===== src/rtl/imem_loader.sv =====
// imem_loader: decodes host command bytes, loads 32-bit instruction words into memory and runs/steps the core.
// Build option IMEM_LOADER_CHECKSUM_EN adds an XOR checksum trailer byte after the halt word.
module imem_loader #(
  parameter int                MEM_SIZE  = 1024,
  parameter int                NBITS     = 32,
  parameter int                ADDR_BITS = $clog2(MEM_SIZE),
  parameter logic [NBITS-1:0]  HALT_WORD = 32'hFFFFFFFF
) (
  input  logic                 i_clk,
  input  logic                 i_rst,
  input  logic [7:0]           i_rx_data,
  input  logic                 i_rx_valid,
  output logic                 o_rx_ready,
  output logic [7:0]           o_tx_data,
  output logic                 o_tx_valid,
  input  logic                 i_tx_ready,
  output logic                 o_imem_we,
  output logic [ADDR_BITS-1:0] o_imem_addr,
  output logic [NBITS-1:0]     o_imem_data,
  output logic                 o_cpu_rst,
  output logic                 o_cpu_en,
  input  logic                 i_cpu_halt,
  output logic                 o_busy
);

  localparam logic [7:0] CMD_LOAD   = 8'h01;
  localparam logic [7:0] CMD_RUN    = 8'h02;
  localparam logic [7:0] CMD_STEP   = 8'h03;
  localparam logic [7:0] ST_OK      = 8'hA5;
  localparam logic [7:0] ST_STEP    = 8'h5A;
  localparam logic [7:0] ST_OVF     = 8'hEF;
  localparam logic [ADDR_BITS-1:0] LAST_ADDR = ADDR_BITS'(MEM_SIZE - 1);

  typedef enum logic [2:0] {
    S_IDLE,
    S_LOAD,
    S_WRITE,
    S_RUN,
    S_STEP,
    S_ACK
`ifdef IMEM_LOADER_CHECKSUM_EN
    , S_CHK
`endif
  } state_t;

  state_t                state_reg, state_next;
  logic [ADDR_BITS-1:0]  addr_reg, addr_next;
  logic [NBITS-1:0]      word_reg, word_next;
  logic [1:0]            byte_cnt_reg, byte_cnt_next;
  logic [7:0]            status_reg, status_next;
  logic                  cpu_rst_reg, cpu_rst_next;
  logic                  rx_accept;
`ifdef IMEM_LOADER_CHECKSUM_EN
  localparam logic [7:0] ST_CHK_ERR = 8'hE1;
  logic [7:0]            chk_reg, chk_next;
`endif

  always_ff @(posedge i_clk or negedge i_rst) begin
    if (!i_rst) begin
      state_reg    <= S_IDLE;
      addr_reg     <= '0;
      word_reg     <= '0;
      byte_cnt_reg <= '0;
      status_reg   <= '0;
      cpu_rst_reg  <= 1'b1;
`ifdef IMEM_LOADER_CHECKSUM_EN
      chk_reg      <= '0;
`endif
    end else begin
      state_reg    <= state_next;
      addr_reg     <= addr_next;
      word_reg     <= word_next;
      byte_cnt_reg <= byte_cnt_next;
      status_reg   <= status_next;
      cpu_rst_reg  <= cpu_rst_next;
`ifdef IMEM_LOADER_CHECKSUM_EN
      chk_reg      <= chk_next;
`endif
    end
  end

  always_comb begin
    state_next    = state_reg;
    addr_next     = addr_reg;
    word_next     = word_reg;
    byte_cnt_next = byte_cnt_reg;
    status_next   = status_reg;
    cpu_rst_next  = cpu_rst_reg;
`ifdef IMEM_LOADER_CHECKSUM_EN
    chk_next      = chk_reg;
`endif
    rx_accept     = 1'b0;
    o_imem_we     = 1'b0;
    o_cpu_en      = 1'b0;
    o_tx_valid    = 1'b0;
    o_tx_data     = 8'h00;

    case (state_reg)
      S_IDLE: begin
        rx_accept = 1'b1;
        if (i_rx_valid) begin
          case (i_rx_data)
            CMD_LOAD: begin
              state_next    = S_LOAD;
              cpu_rst_next  = 1'b1;
              addr_next     = '0;
              byte_cnt_next = '0;
`ifdef IMEM_LOADER_CHECKSUM_EN
              chk_next      = '0;
`endif
            end
            CMD_RUN: begin
              state_next   = S_RUN;
              cpu_rst_next = 1'b0;
            end
            CMD_STEP: begin
              state_next   = S_STEP;
              cpu_rst_next = 1'b0;
            end
            default: ;
          endcase
        end
      end

      S_LOAD: begin
        rx_accept = 1'b1;
        if (i_rx_valid) begin
          // MSB-first byte order: shift the new byte in at the bottom
          word_next     = {word_reg[NBITS-9:0], i_rx_data};
          byte_cnt_next = byte_cnt_reg + 2'd1;
`ifdef IMEM_LOADER_CHECKSUM_EN
          chk_next      = chk_reg ^ i_rx_data;
`endif
          if (byte_cnt_reg == 2'd3) begin
            state_next = S_WRITE;
          end
        end
      end

      S_WRITE: begin
        o_imem_we = 1'b1;
        if (word_reg == HALT_WORD) begin
`ifdef IMEM_LOADER_CHECKSUM_EN
          state_next  = S_CHK;
`else
          state_next  = S_ACK;
          status_next = ST_OK;
`endif
        end else if (addr_reg == LAST_ADDR) begin
          state_next  = S_ACK;
          status_next = ST_OVF;
        end else begin
          addr_next  = addr_reg + ADDR_BITS'(1);
          state_next = S_LOAD;
        end
      end

      S_RUN: begin
        // Halt gates the enable in the same cycle so no instruction past HALT advances
        o_cpu_en = !i_cpu_halt;
        if (i_cpu_halt) begin
          state_next  = S_ACK;
          status_next = ST_OK;
        end
      end

      S_STEP: begin
        o_cpu_en    = !i_cpu_halt;
        status_next = i_cpu_halt ? ST_OK : ST_STEP;
        state_next  = S_ACK;
      end

`ifdef IMEM_LOADER_CHECKSUM_EN
      S_CHK: begin
        rx_accept = 1'b1;
        if (i_rx_valid) begin
          status_next = (i_rx_data == chk_reg) ? ST_OK : ST_CHK_ERR;
          state_next  = S_ACK;
        end
      end
`endif

      S_ACK: begin
        o_tx_valid = 1'b1;
        o_tx_data  = status_reg;
        if (i_tx_ready) begin
          state_next = S_IDLE;
        end
      end

      default: state_next = S_IDLE;
    endcase
  end

  // Keep ready low while reset is held so no byte is consumed during reset
  assign o_rx_ready  = rx_accept & i_rst;
  assign o_imem_addr = addr_reg;
  assign o_imem_data = word_reg;
  assign o_cpu_rst   = cpu_rst_reg;
  assign o_busy      = (state_reg != S_IDLE);

endmodule


===== config.mk =====
export PLATFORM = ihp-sg13g2
export DESIGN_NAME = imem_loader
export DESIGN_NICKNAME = d
export VERILOG_FILES = /design/src/rtl/imem_loader.sv
export SDC_FILE = /design/constraint.sdc
export NUM_CORES = 1
export LEC_CHECK = 0
export ABC_AREA = 0
export BUFFER_PORTS_ARGS = -buffer_cell sg13g2_buf_2
export CAP_MARGIN = 20
export CORE_MARGIN = 20
export CORE_UTILIZATION = 35
export CTS_BUF_LIST = sg13g2_buf_4 sg13g2_buf_8
export DETAILED_ROUTE_END_ITERATION = 10
export GPL_TIMING_DRIVEN = 0
export MAX_ROUTING_LAYER = Metal4
export PLACE_DENSITY = 0.63
export SLEW_MARGIN = 5
export SYNTH_ARGS = -nofsm -noshare
export SYNTH_HDL_FRONTEND = slang
export SYNTH_SLANG_ARGS = --single-unit

===== constraint.sdc =====
create_clock -name i_clk -period 1.25 [get_ports i_clk]
set_input_delay 0.3125 -clock i_clk [delete_from_list [all_inputs] [get_ports i_clk]]
set_output_delay 0.3125 -clock i_clk [all_outputs]
set_load 0.01 [all_outputs]

==> flow_summary.json, run 1 <==
{
  "final_cell_mix": "buf_2 (76), buf_1 (61), mux2_1 (31)",
  "grt-ovfl-total": 0,
  "cts_root_buffer": "buf_4",
  "finalCriticalPeriod_ns": 1.312,
  "hold_class": "input pin to register",
  "cp_data_arrival_time_ns": 1.42,
  "r2r-end": "o_imem_addr[2]",
  "postCtsHoldBufs": 0,
  "crit_fanout": 6,
  "rsz0062_at_grt": "true",
  "cp-end-kind": "register",
  "wl_per_cell_um": 28.03,
  "placement.io_buffers": 68,
  "insertion_delay_ns": 0.24,
  "worst_setup_hold_path_clk_slew_ns": 0.05,
  "outcome": "finished with violations",
  "die_h_um": 154.7,
  "power_switching_share_pct": 28.30,
  "dr.pass1.iters": 4,
  "final_common_cell": "buf_2",
  "ys_seq_elements": 51,
  "path_cells": "nand4_1 > nor4_2 > a221oi_1 > buf_4 > buf_8 > or2_1 > buf_8 > o21ai_1",
  "power.clock.fraction_pct": 9.4,
  "grt_first_pass_wirelength_mm": 16.73,
  "synth_compound_area_share_pct": 9.605,
  "syn_to_final_growth_pct": 37.14,
  "rows": 29,
  "cts_made_buffers": 9,
  "drt_iter0_markers": 130,
  "powerDensity_nw_per_um2": 1093,
  "fanout_violations": 0,
  "cp_slowest_stage_delay_ns": 0.20,
  "drv_cap": 0,
  "synthMuxAreaShare_pct": 12.64,
  "r2r-start": "o_imem_data[19]",
  "first_global_vias": 2405,
  "pwr-share-seq_pct": 53.2,
  "r2r_setup_slack_ns": -0.06,
  "post-route-drc-count": 0,
  "p_switching_uw": 1955,
  "hold_viol": 0,
  "vias_per_cell": 6.000,
  "slew_headroom_pct": 90.06,
  "vias": 2418,
  "syn_area_per_cell_um2": 18.58,
  "tns_ns": -0.6175,
  "ioPinCount": 69,
  "grt_use_total_pct": 8.782,
  "synth_nets": 261,
  "dp_slack_ns": -0.2489,
  "die_x_um": 154.7,
  "yosys_warnings": 1,
  "drive_above_1_share_pct": 37.97,
  "dp_hpwl_mm": 7.853,
  "endpoint": "o_imem_addr[2]",
  "start_kind": "register",
  "dieArea_um2": 23940,
  "gp_congestion": 0.6276,
  "cp.required_ns": 1.36,
  "syn-instance-count": 248,
  "taps": 0,
  "seq_area_frac_synth_pct": 54.24,
  "combPwrFrac_pct": 37.4,
  "post-route-period-util_pct": 105.0,
  "fmax_mhz": 762.0,
  "netlist_area_um2": 4607,
  "finalClockSkew_ns": 0.004160,
  "min_delay_path_depth": 2,
  "cts_tree": "built",
  "slowest_stage": "dfrbpq_2",
  "setup_viol": 14,
  "ir_worst_vdd_uv": 11630,
  "path_common_cell": "buf_8",
  "rr_worst_depth": 8,
  "cp-startpoint": "o_imem_data[19]",
  "synth.distinct_cells": 32,
  "n_fill_cell": 734,
  "p_leak_uw": 0.4288,
  "grt_max_degree": 9,
  "synth-simple-area-share_pct": 18.28,
  "coreArea_um2": 12520,
  "antenna_found_initial": 0,
  "worstMarginPinSlew_ns": 0.2492,
  "cts.sinks": 51,
  "final_core_util_pct": 50.45,
  "diodes": 0,
  "drt_wl_total_mm": 11.30,
  "violations": "negative setup slack",
  "start_util_pct": 36.79,
  "fin_nets": 413,
  "critPathKind": "register to register",
  "largest_reg_flops": 32,
  "intPower_uw": 4952,
  "cts_buffer_depth": 2,
  "synth_xor_area_share_pct": 0.3151,
  "drv_slew": 0,
  "fin_ws_ns": -0.06228,
  "ant_nets": 0,
  "synth_comb_area_leader": "simple AND/OR/NAND/NOR gates",
  "htree_num_levels": 3
}
-- area by class of cell --
class	instances	area (µm²)	share of cell area (%)
Inverter	15	96.16	1.522
Clock inverter	5	27.22	0.4308
Sequential cell	51	2553	40.41
Buffer	14	196.0	3.102
Clock buffer	9	130.6	2.068
Multi-Input combinational cell	167	1941	30.73
Timing Repair Buffer	142	1374	21.74
-- routing by layer --
layer	vias up	wire length (µm)	track usage, %
Metal3	85	4652	9.693
Metal1	1232	-	-
Metal2	1101	6144	16.23
Metal4	0	500	0.1345
Metal5	-	0	-
-- per-stage QoR --
stage                     cell area (µm²)  hold WS (ns)  power, µW  instances
after floorplan                      4607        0.2698       4689        248
after global routing                 6318        0.2475       7235        403
after global placement               5224        0.2979       5562        316
after detailed placement             5333        0.2886       5650        331
after CTS                            6109        0.2552       6741        392
final                                6318        0.2715       6907        403
-- cell families (layout without fill, tap and decap cells) --
kind of cell,Yosys count,after routing
buffers and inverters,30,185
multiplexers,32,32
AND/OR/NAND/NOR,90,90
flip-flops,51,51
XOR/XNOR,1,1
AO/OA/AOI/OAI,44,44
-- Yosys cell counts --
cell       n  area [µm²]
dfrbpq_1  51        2498
mux2_1    31       562.5
o21ai_1   24       217.7
inv_1     15       81.65
nand2_1   15       108.9
nor2_1    14       101.6
nand4_1   13       141.5
and2_1    12       108.9
buf_1      9       65.32
nand3_1    9       81.65
a22oi_1    7       75.94
a21oi_1    6       54.43
nand2b_1   6       54.43
a21o_1     4       50.80
nor2b_1    4       36.29
nor3_1     4       36.29
a221oi_1   3       43.55
buf_2      3       27.22
buf_4      2       29.03
nand3b_1   2       25.40
nor4_1     2       21.77
or4_1      2       29.03
and4_1     1       14.52
buf_8      1       23.59
mux2_2     1       19.96
nand2_2    1       10.89
nor2_2     1       10.89
nor2b_2    1       12.70
nor3_2     1       16.33
nor4_2     1       21.77
or2_1      1       9.072
xor2_1     1       14.52
-- power groups by stage --
stage,clock network [µW],logic [µW],registers (µW)
2_1_floorplan,0,1020,3660
3_3_place_gp,0,1890,3670
3_5_place_dp,0,1970,3680
4_1_cts,657,2420,3670
5_1_grt,702,2800,3730
6_report,648,2580,3680
-- critical path, delay by kind of cell, from the launching register on --
kind | cells | cell delay (ns)
compound gates | 2 | 0.20
buf+inv | 3 | 0.28
flops | 1 | 0.20
simple gates | 3 | 0.51
-- worst min-delay path by stage --
stage	start	to	slack [ns]
detailed placement	o_cpu_rst	o_cpu_rst	0.29
floorplan	o_cpu_rst	o_cpu_rst	0.27
global placement	o_cpu_rst	o_cpu_rst	0.30
CTS	i_rx_data[5]	o_imem_data[5]	0.26
finish	i_rx_data[5]	o_imem_data[5]	0.27
global route	i_rx_data[5]	o_imem_data[5]	0.25
-- what timing repair did --
| action | CTS | global route |
|---|---|---|
| pin swaps | 22 | 27 |
| setup buffers | 52 | 20 |
| resized for setup | 64 | 17 |
| endpoints found under the setup margin | 48 | 49 |
Power figures use the tool's default switching activity.
==> inputs of run 2 (changes only) <==
--- a/config.mk
+++ b/config.mk
@@ -9,12 +9,12 @@
 export BUFFER_PORTS_ARGS = -buffer_cell sg13g2_buf_2
 export CAP_MARGIN = 20
 export CORE_MARGIN = 20
-export CORE_UTILIZATION = 35
+export CORE_UTILIZATION = 50
 export CTS_BUF_LIST = sg13g2_buf_4 sg13g2_buf_8
 export DETAILED_ROUTE_END_ITERATION = 10
 export GPL_TIMING_DRIVEN = 0
 export MAX_ROUTING_LAYER = Metal4
-export PLACE_DENSITY = 0.63
+export PLACE_DENSITY = 0.84
 export SLEW_MARGIN = 5
 export SYNTH_ARGS = -nofsm -noshare
 export SYNTH_HDL_FRONTEND = slang
==> flow_summary.json, run 2 (synthesis results as in run 1) <==
{
  "placement.io_buffers": 68,
  "cp_data_arrival_time_ns": 1.46,
  "combPwrFrac_pct": 37.5,
  "outcome": "finished with violations",
  "start_util_pct": 53.16,
  "final_core_util_pct": 73.05,
  "drv_cap": 0,
  "cp-end-kind": "register",
  "intPower_uw": 4957,
  "slew_headroom_pct": 88.81,
  "rows": 24,
  "cp.required_ns": 1.35,
  "vias_per_cell": 6.089,
  "taps": 0,
  "power.clock.fraction_pct": 9.2,
  "gp_congestion": 0.6329,
  "rr_worst_depth": 9,
  "fmax_mhz": 735.0,
  "ioPinCount": 69,
  "pwr-share-seq_pct": 53.3,
  "worst_setup_hold_path_clk_slew_ns": 0.05,
  "finalClockSkew_ns": 0.004772,
  "p_total_uw": 6957,
  "powerDensity_nw_per_um2": 1099,
  "crit_fanout": 6,
  "regArea_um2": 2547,
  "multi_input_area_um2": 1940,
  "fin_ws_ns": -0.1105,
  "dieArea_um2": 18490,
  "start_kind": "register",
  "r2r_setup_slack_ns": -0.11,
  "rsz0062_at_grt": "true",
  "finalInstanceArea_um2": 6330,
  "post-route-period-util_pct": 108.8,
  "final_common_cell": "buf_2",
  "ir_worst_vdd_uv": 10340,
  "htree_num_levels": 3,
  "drv_slew": 0,
  "worstMarginPinSlew_ns": 0.2806,
  "critPathKind": "register to register",
  "largest_reg_flops": 32,
  "ant_nets": 0,
  "cts_tree": "built",
  "dp_hpwl_mm": 7.712,
  "antenna_found_initial": 0,
  "setup_viol": 22,
  "first_global_vias": 2370,
  "drt_iter0_markers": 186,
  "min_delay_path_depth": 2,
  "p_switching_uw": 1999,
  "wl_per_cell_um": 28.99,
  "p_leak_uw": 0.2009,
  "place_area_um2": 5333,
  "grt_use_total_pct": 11.71,
  "die_h_um": 136.0,
  "grt-ovfl-total": 0,
  "grt_first_pass_wirelength_mm": 16.85,
  "drt_wl_total_mm": 11.77,
  "postCtsHoldBufs": 0,
  "post-route-drc-count": 0,
  "hold_class": "input pin to register",
  "violations": "negative setup slack",
  "syn_to_final_growth_pct": 37.42,
  "cts_made_buffers": 9,
  "finalCriticalPeriod_ns": 1.360,
  "power_switching_share_pct": 28.74,
  "fin_nets": 416,
  "dp_slack_ns": -0.3322,
  "fanout_violations": 0,
  "drive_above_1_share_pct": 37.19,
  "die_x_um": 136.0,
  "dr.pass1.iters": 4,
  "final_cell_mix": "buf_2 (77), buf_1 (63), mux2_1 (31)",
  "insertion_delay_ns": 0.23,
  "grt_max_degree": 9,
  "hold_viol": 0,
  "n_fill_cell": 355,
  "vias": 2472,
  "diodes": 0,
  "cts_buffer_depth": 2,
  "cts_root_buffer": "buf_4",
  "coreArea_um2": 8666,
  "cts.sinks": 51
}
run 2: cell types whose count changed in the layout (fill, tap and decap cells not counted), sizes merged:
| cell | before | now |
|---|---|---|
| buf | 165 | 168 |
run 2: area by class of cell:
cell class | count | area share [%]
plain buffers | 14 | 2.952
clock buffers | 9 | 2.064
clock inverters | 5 | 0.4299
inverters | 15 | 1.404
multi-input cells | 167 | 30.64
flip-flops and latches | 51 | 40.24
repair buffers | 145 | 22.27
run 2: per-stage QoR:
step / TNS [ns] / hold slack, ns / cells
2_1_floorplan: 0 / 0.2698 / 248
3_3_place_gp: -2.750 / 0.2846 / 316
3_5_place_dp: -10.07 / 0.3066 / 331
4_1_cts: -0.5043 / 0.2668 / 384
5_1_grt: -2.994 / 0.2549 / 406
6_report: -1.364 / 0.2806 / 406
run 2: critical path, stage by stage (launching register included):
cell      delay [ns]
dfrbpq_2        0.21
nand4_1         0.15
buf_1           0.12
nor4_2          0.16
a221oi_1        0.12
buf_4           0.11
buf_4           0.08
or2_1           0.11
buf_4           0.09
o21ai_1         0.09
run 2: power groups by stage:
stage	clock network, µW	logic (µW)	registers [µW]
after detailed placement	0	1970	3670
final	639	2610	3710
after global routing	695	2810	3780
after CTS	640	2370	3690
after global placement	0	1870	3650
after floorplan	0	1020	3660
run 2: final timing paths:
path,startpoint,end
worst max-delay path,o_imem_data[0],o_imem_addr[4]
worst min-delay path,i_rx_data[5],o_imem_data[5]
worst max register to register,o_imem_data[0],o_imem_addr[4]
worst min register to register,o_cpu_rst,o_cpu_rst
max in group asynchronous,i_rst,o_imem_data[19]
min in group asynchronous,i_rst,o_imem_addr[7]
run 2: timing repair:
action,4_1_cts,5_1_grt
setup buffers,42,23
pin swaps,21,11
gates resized for setup,58,18
endpoints found under the hold margin,0,0
endpoints found under the setup margin,49,59
run 2: metal layers:
| metal | routed length (µm) | GRT usage [%] | up-vias | share of wire (%) |
|---|---|---|---|---|
| Metal3 | 4554 | 11.67 | 120 | 39 |
| Metal4 | 897 | 0.8786 | 0 | 7.6 |
| Metal2 | 6317 | 22.58 | 1125 | 54 |
| Metal1 | - | - | 1227 | - |
| Metal5 | 0 | - | - | 0 |
==> inputs of run 3 (changes only) <==
--- a/config.mk
+++ b/config.mk
@@ -6,6 +6,7 @@
 export NUM_CORES = 1
 export LEC_CHECK = 0
 export ABC_AREA = 0
+export ABC_CLOCK_PERIOD_IN_PS = 1250
 export BUFFER_PORTS_ARGS = -buffer_cell sg13g2_buf_2
 export CAP_MARGIN = 20
 export CORE_MARGIN = 20
@@ -15,6 +16,7 @@
 export GPL_TIMING_DRIVEN = 0
 export MAX_ROUTING_LAYER = Metal4
 export PLACE_DENSITY = 0.84
+export RECOVER_POWER = 100
 export SLEW_MARGIN = 5
 export SYNTH_ARGS = -nofsm -noshare
 export SYNTH_HDL_FRONTEND = slang
==> flow_summary.json, run 3 (synthesis results as in run 1) <==
{
  "rsz0062_at_grt": "true",
  "drive_above_1_share_pct": 35.96,
  "cts_tree": "built",
  "post-route-drc-count": 0,
  "powerDensity_nw_per_um2": 1101,
  "cts.sinks": 51,
  "syn_to_final_growth_pct": 37.10,
  "grt_use_total_pct": 11.71,
  "dr.pass1.iters": 4,
  "wl_per_cell_um": 29.05,
  "gp_congestion": 0.6329,
  "cts_made_buffers": 9,
  "critPathKind": "register to register",
  "coreArea_um2": 8666,
  "tns_ns": -1.431,
  "grt_first_pass_wirelength_mm": 16.85,
  "grt-ovfl-total": 0,
  "hold_viol": 0,
  "cp.required_ns": 1.35,
  "finalClockSkew_ns": 0.003660,
  "drv_cap": 0,
  "endpoint": "o_imem_addr[4]",
  "fin_ws_ns": -0.1135,
  "taps": 0,
  "cp_data_arrival_time_ns": 1.46,
  "grt_max_degree": 9,
  "first_global_vias": 2370,
  "n_fill_cell": 358,
  "largest_reg_flops": 32,
  "post-route-period-util_pct": 109.1,
  "worst_setup_hold_path_clk_slew_ns": 0.05,
  "start_util_pct": 53.16,
  "dr_wl_metal3_mm": 4.525,
  "cts_buffer_depth": 2,
  "outcome": "finished with violations",
  "p_leak_uw": 0.2011,
  "antenna_found_initial": 0,
  "fmax_mhz": 733.4,
  "hold_class": "input pin to register",
  "die_h_um": 136.0,
  "setup_viol": 23,
  "r2r-end": "o_imem_addr[4]",
  "rr_worst_depth": 9,
  "ant_nets": 0,
  "r2r-start": "o_imem_data[0]",
  "postCtsHoldBufs": 0,
  "violations": "negative setup slack",
  "holdWs_ns": 0.2773,
  "ioPinCount": 69,
  "diodes": 0,
  "worstMarginPinSlew_ns": 0.2784,
  "vias": 2497,
  "cp-end-kind": "register",
  "rows": 24,
  "wl_metal4_um": 830,
  "ir_worst_vdd_uv": 10320,
  "fin_nets": 416,
  "cts_root_buffer": "buf_4",
  "r2r_setup_slack_ns": -0.11,
  "dp_hpwl_mm": 7.712,
  "htree_num_levels": 3,
  "dieArea_um2": 18490,
  "cp-startpoint": "o_imem_data[0]",
  "slew_headroom_pct": 88.90,
  "drt_wl_total_mm": 11.80,
  "start_kind": "register",
  "final_cell_mix": "buf_2 (75), buf_1 (66), mux2_1 (31)",
  "drt_iter0_markers": 182,
  "vias_per_cell": 6.150,
  "crit_fanout": 6,
  "die_x_um": 136.0,
  "drv_slew": 0,
  "wl_metal2_mm": 6.440,
  "fanout_violations": 0,
  "placement.io_buffers": 68,
  "final_common_cell": "buf_2",
  "insertion_delay_ns": 0.23,
  "finalCriticalPeriod_ns": 1.364
}
==> run 3: cell types whose count changed in the layout (fill, tap and decap cells not counted) <==
cell	previous run	this run
buf_1	63	66
buf_2	77	75
dfrbpq_1	24	26
dfrbpq_2	27	25
buf_4	17	16
==> run 3: cell type report <==
class                      count  area [µm²]  share of cell area (%)
sequential                    51        2544                   40.28
inverter                      15       88.91                   1.408
timing repair buffer         145        1399                   22.15
clock buffer                   9       130.6                   2.068
clock inverter                 5       27.22                  0.4309
multi-input combinational    167        1940                   30.71
buffer                        14       186.9                   2.959
==> run 3: report_power, final <==
part	total [µW]	internal, µW	switching [µW]
Clock	641	278	363
Combinational	2610	1410	1190
Sequential	3710	3260	452
==> run 3: worst min-delay path by stage <==
stage	from	end	slack, ns	depth (start not counted)
after global placement	o_cpu_rst	o_cpu_rst	0.28	2
after detailed placement	status_reg[4]	status_reg[4]	0.31	2
after floorplan	o_cpu_rst	o_cpu_rst	0.27	2
final	i_rx_data[5]	o_imem_data[5]	0.28	2
after CTS	i_rx_data[5]	o_imem_data[5]	0.27	2
after global routing	i_rx_data[5]	o_imem_data[5]	0.25	2
==> run 3: critical path: stages, from the launching register on <==
cell,delay (ns)
dfrbpq_2,0.21
nand4_1,0.15
buf_1,0.12
nor4_2,0.16
a221oi_1,0.12
buf_4,0.11
buf_4,0.08
or2_1,0.11
buf_4,0.09
o21ai_1,0.09
==> run 3: timing repair <==
item | 4_1_cts | 5_1_grt
endpoints found under the setup margin | 49 | 59
pin swaps | 21 | 11
resized for setup | 58 | 18
setup buffers | 42 | 23
==> run 3: routing by layer <==
metal   part of all wire, %  up-vias  GRT usage, %
Metal1                    -     1226             -
Metal2                   55     1139         22.58
Metal3                   38      132         11.67
Metal4                  7.0        0        0.8786
Metal5                    0        -             -
==> run 3: stage by stage <==
stage	power, µW	setup slack [ns]	instances	cell area (µm²)	utilization, %
floorplan	4689	0.04373	248	4607	-
global placement	5515	-0.2668	316	5224	60.28
detailed placement	5642	-0.3322	331	5333	61.54
CTS	6693	-0.07507	384	6062	69.95
global route	7274	-0.1886	406	6316	72.89
finish	6955	-0.1135	406	6316	72.89
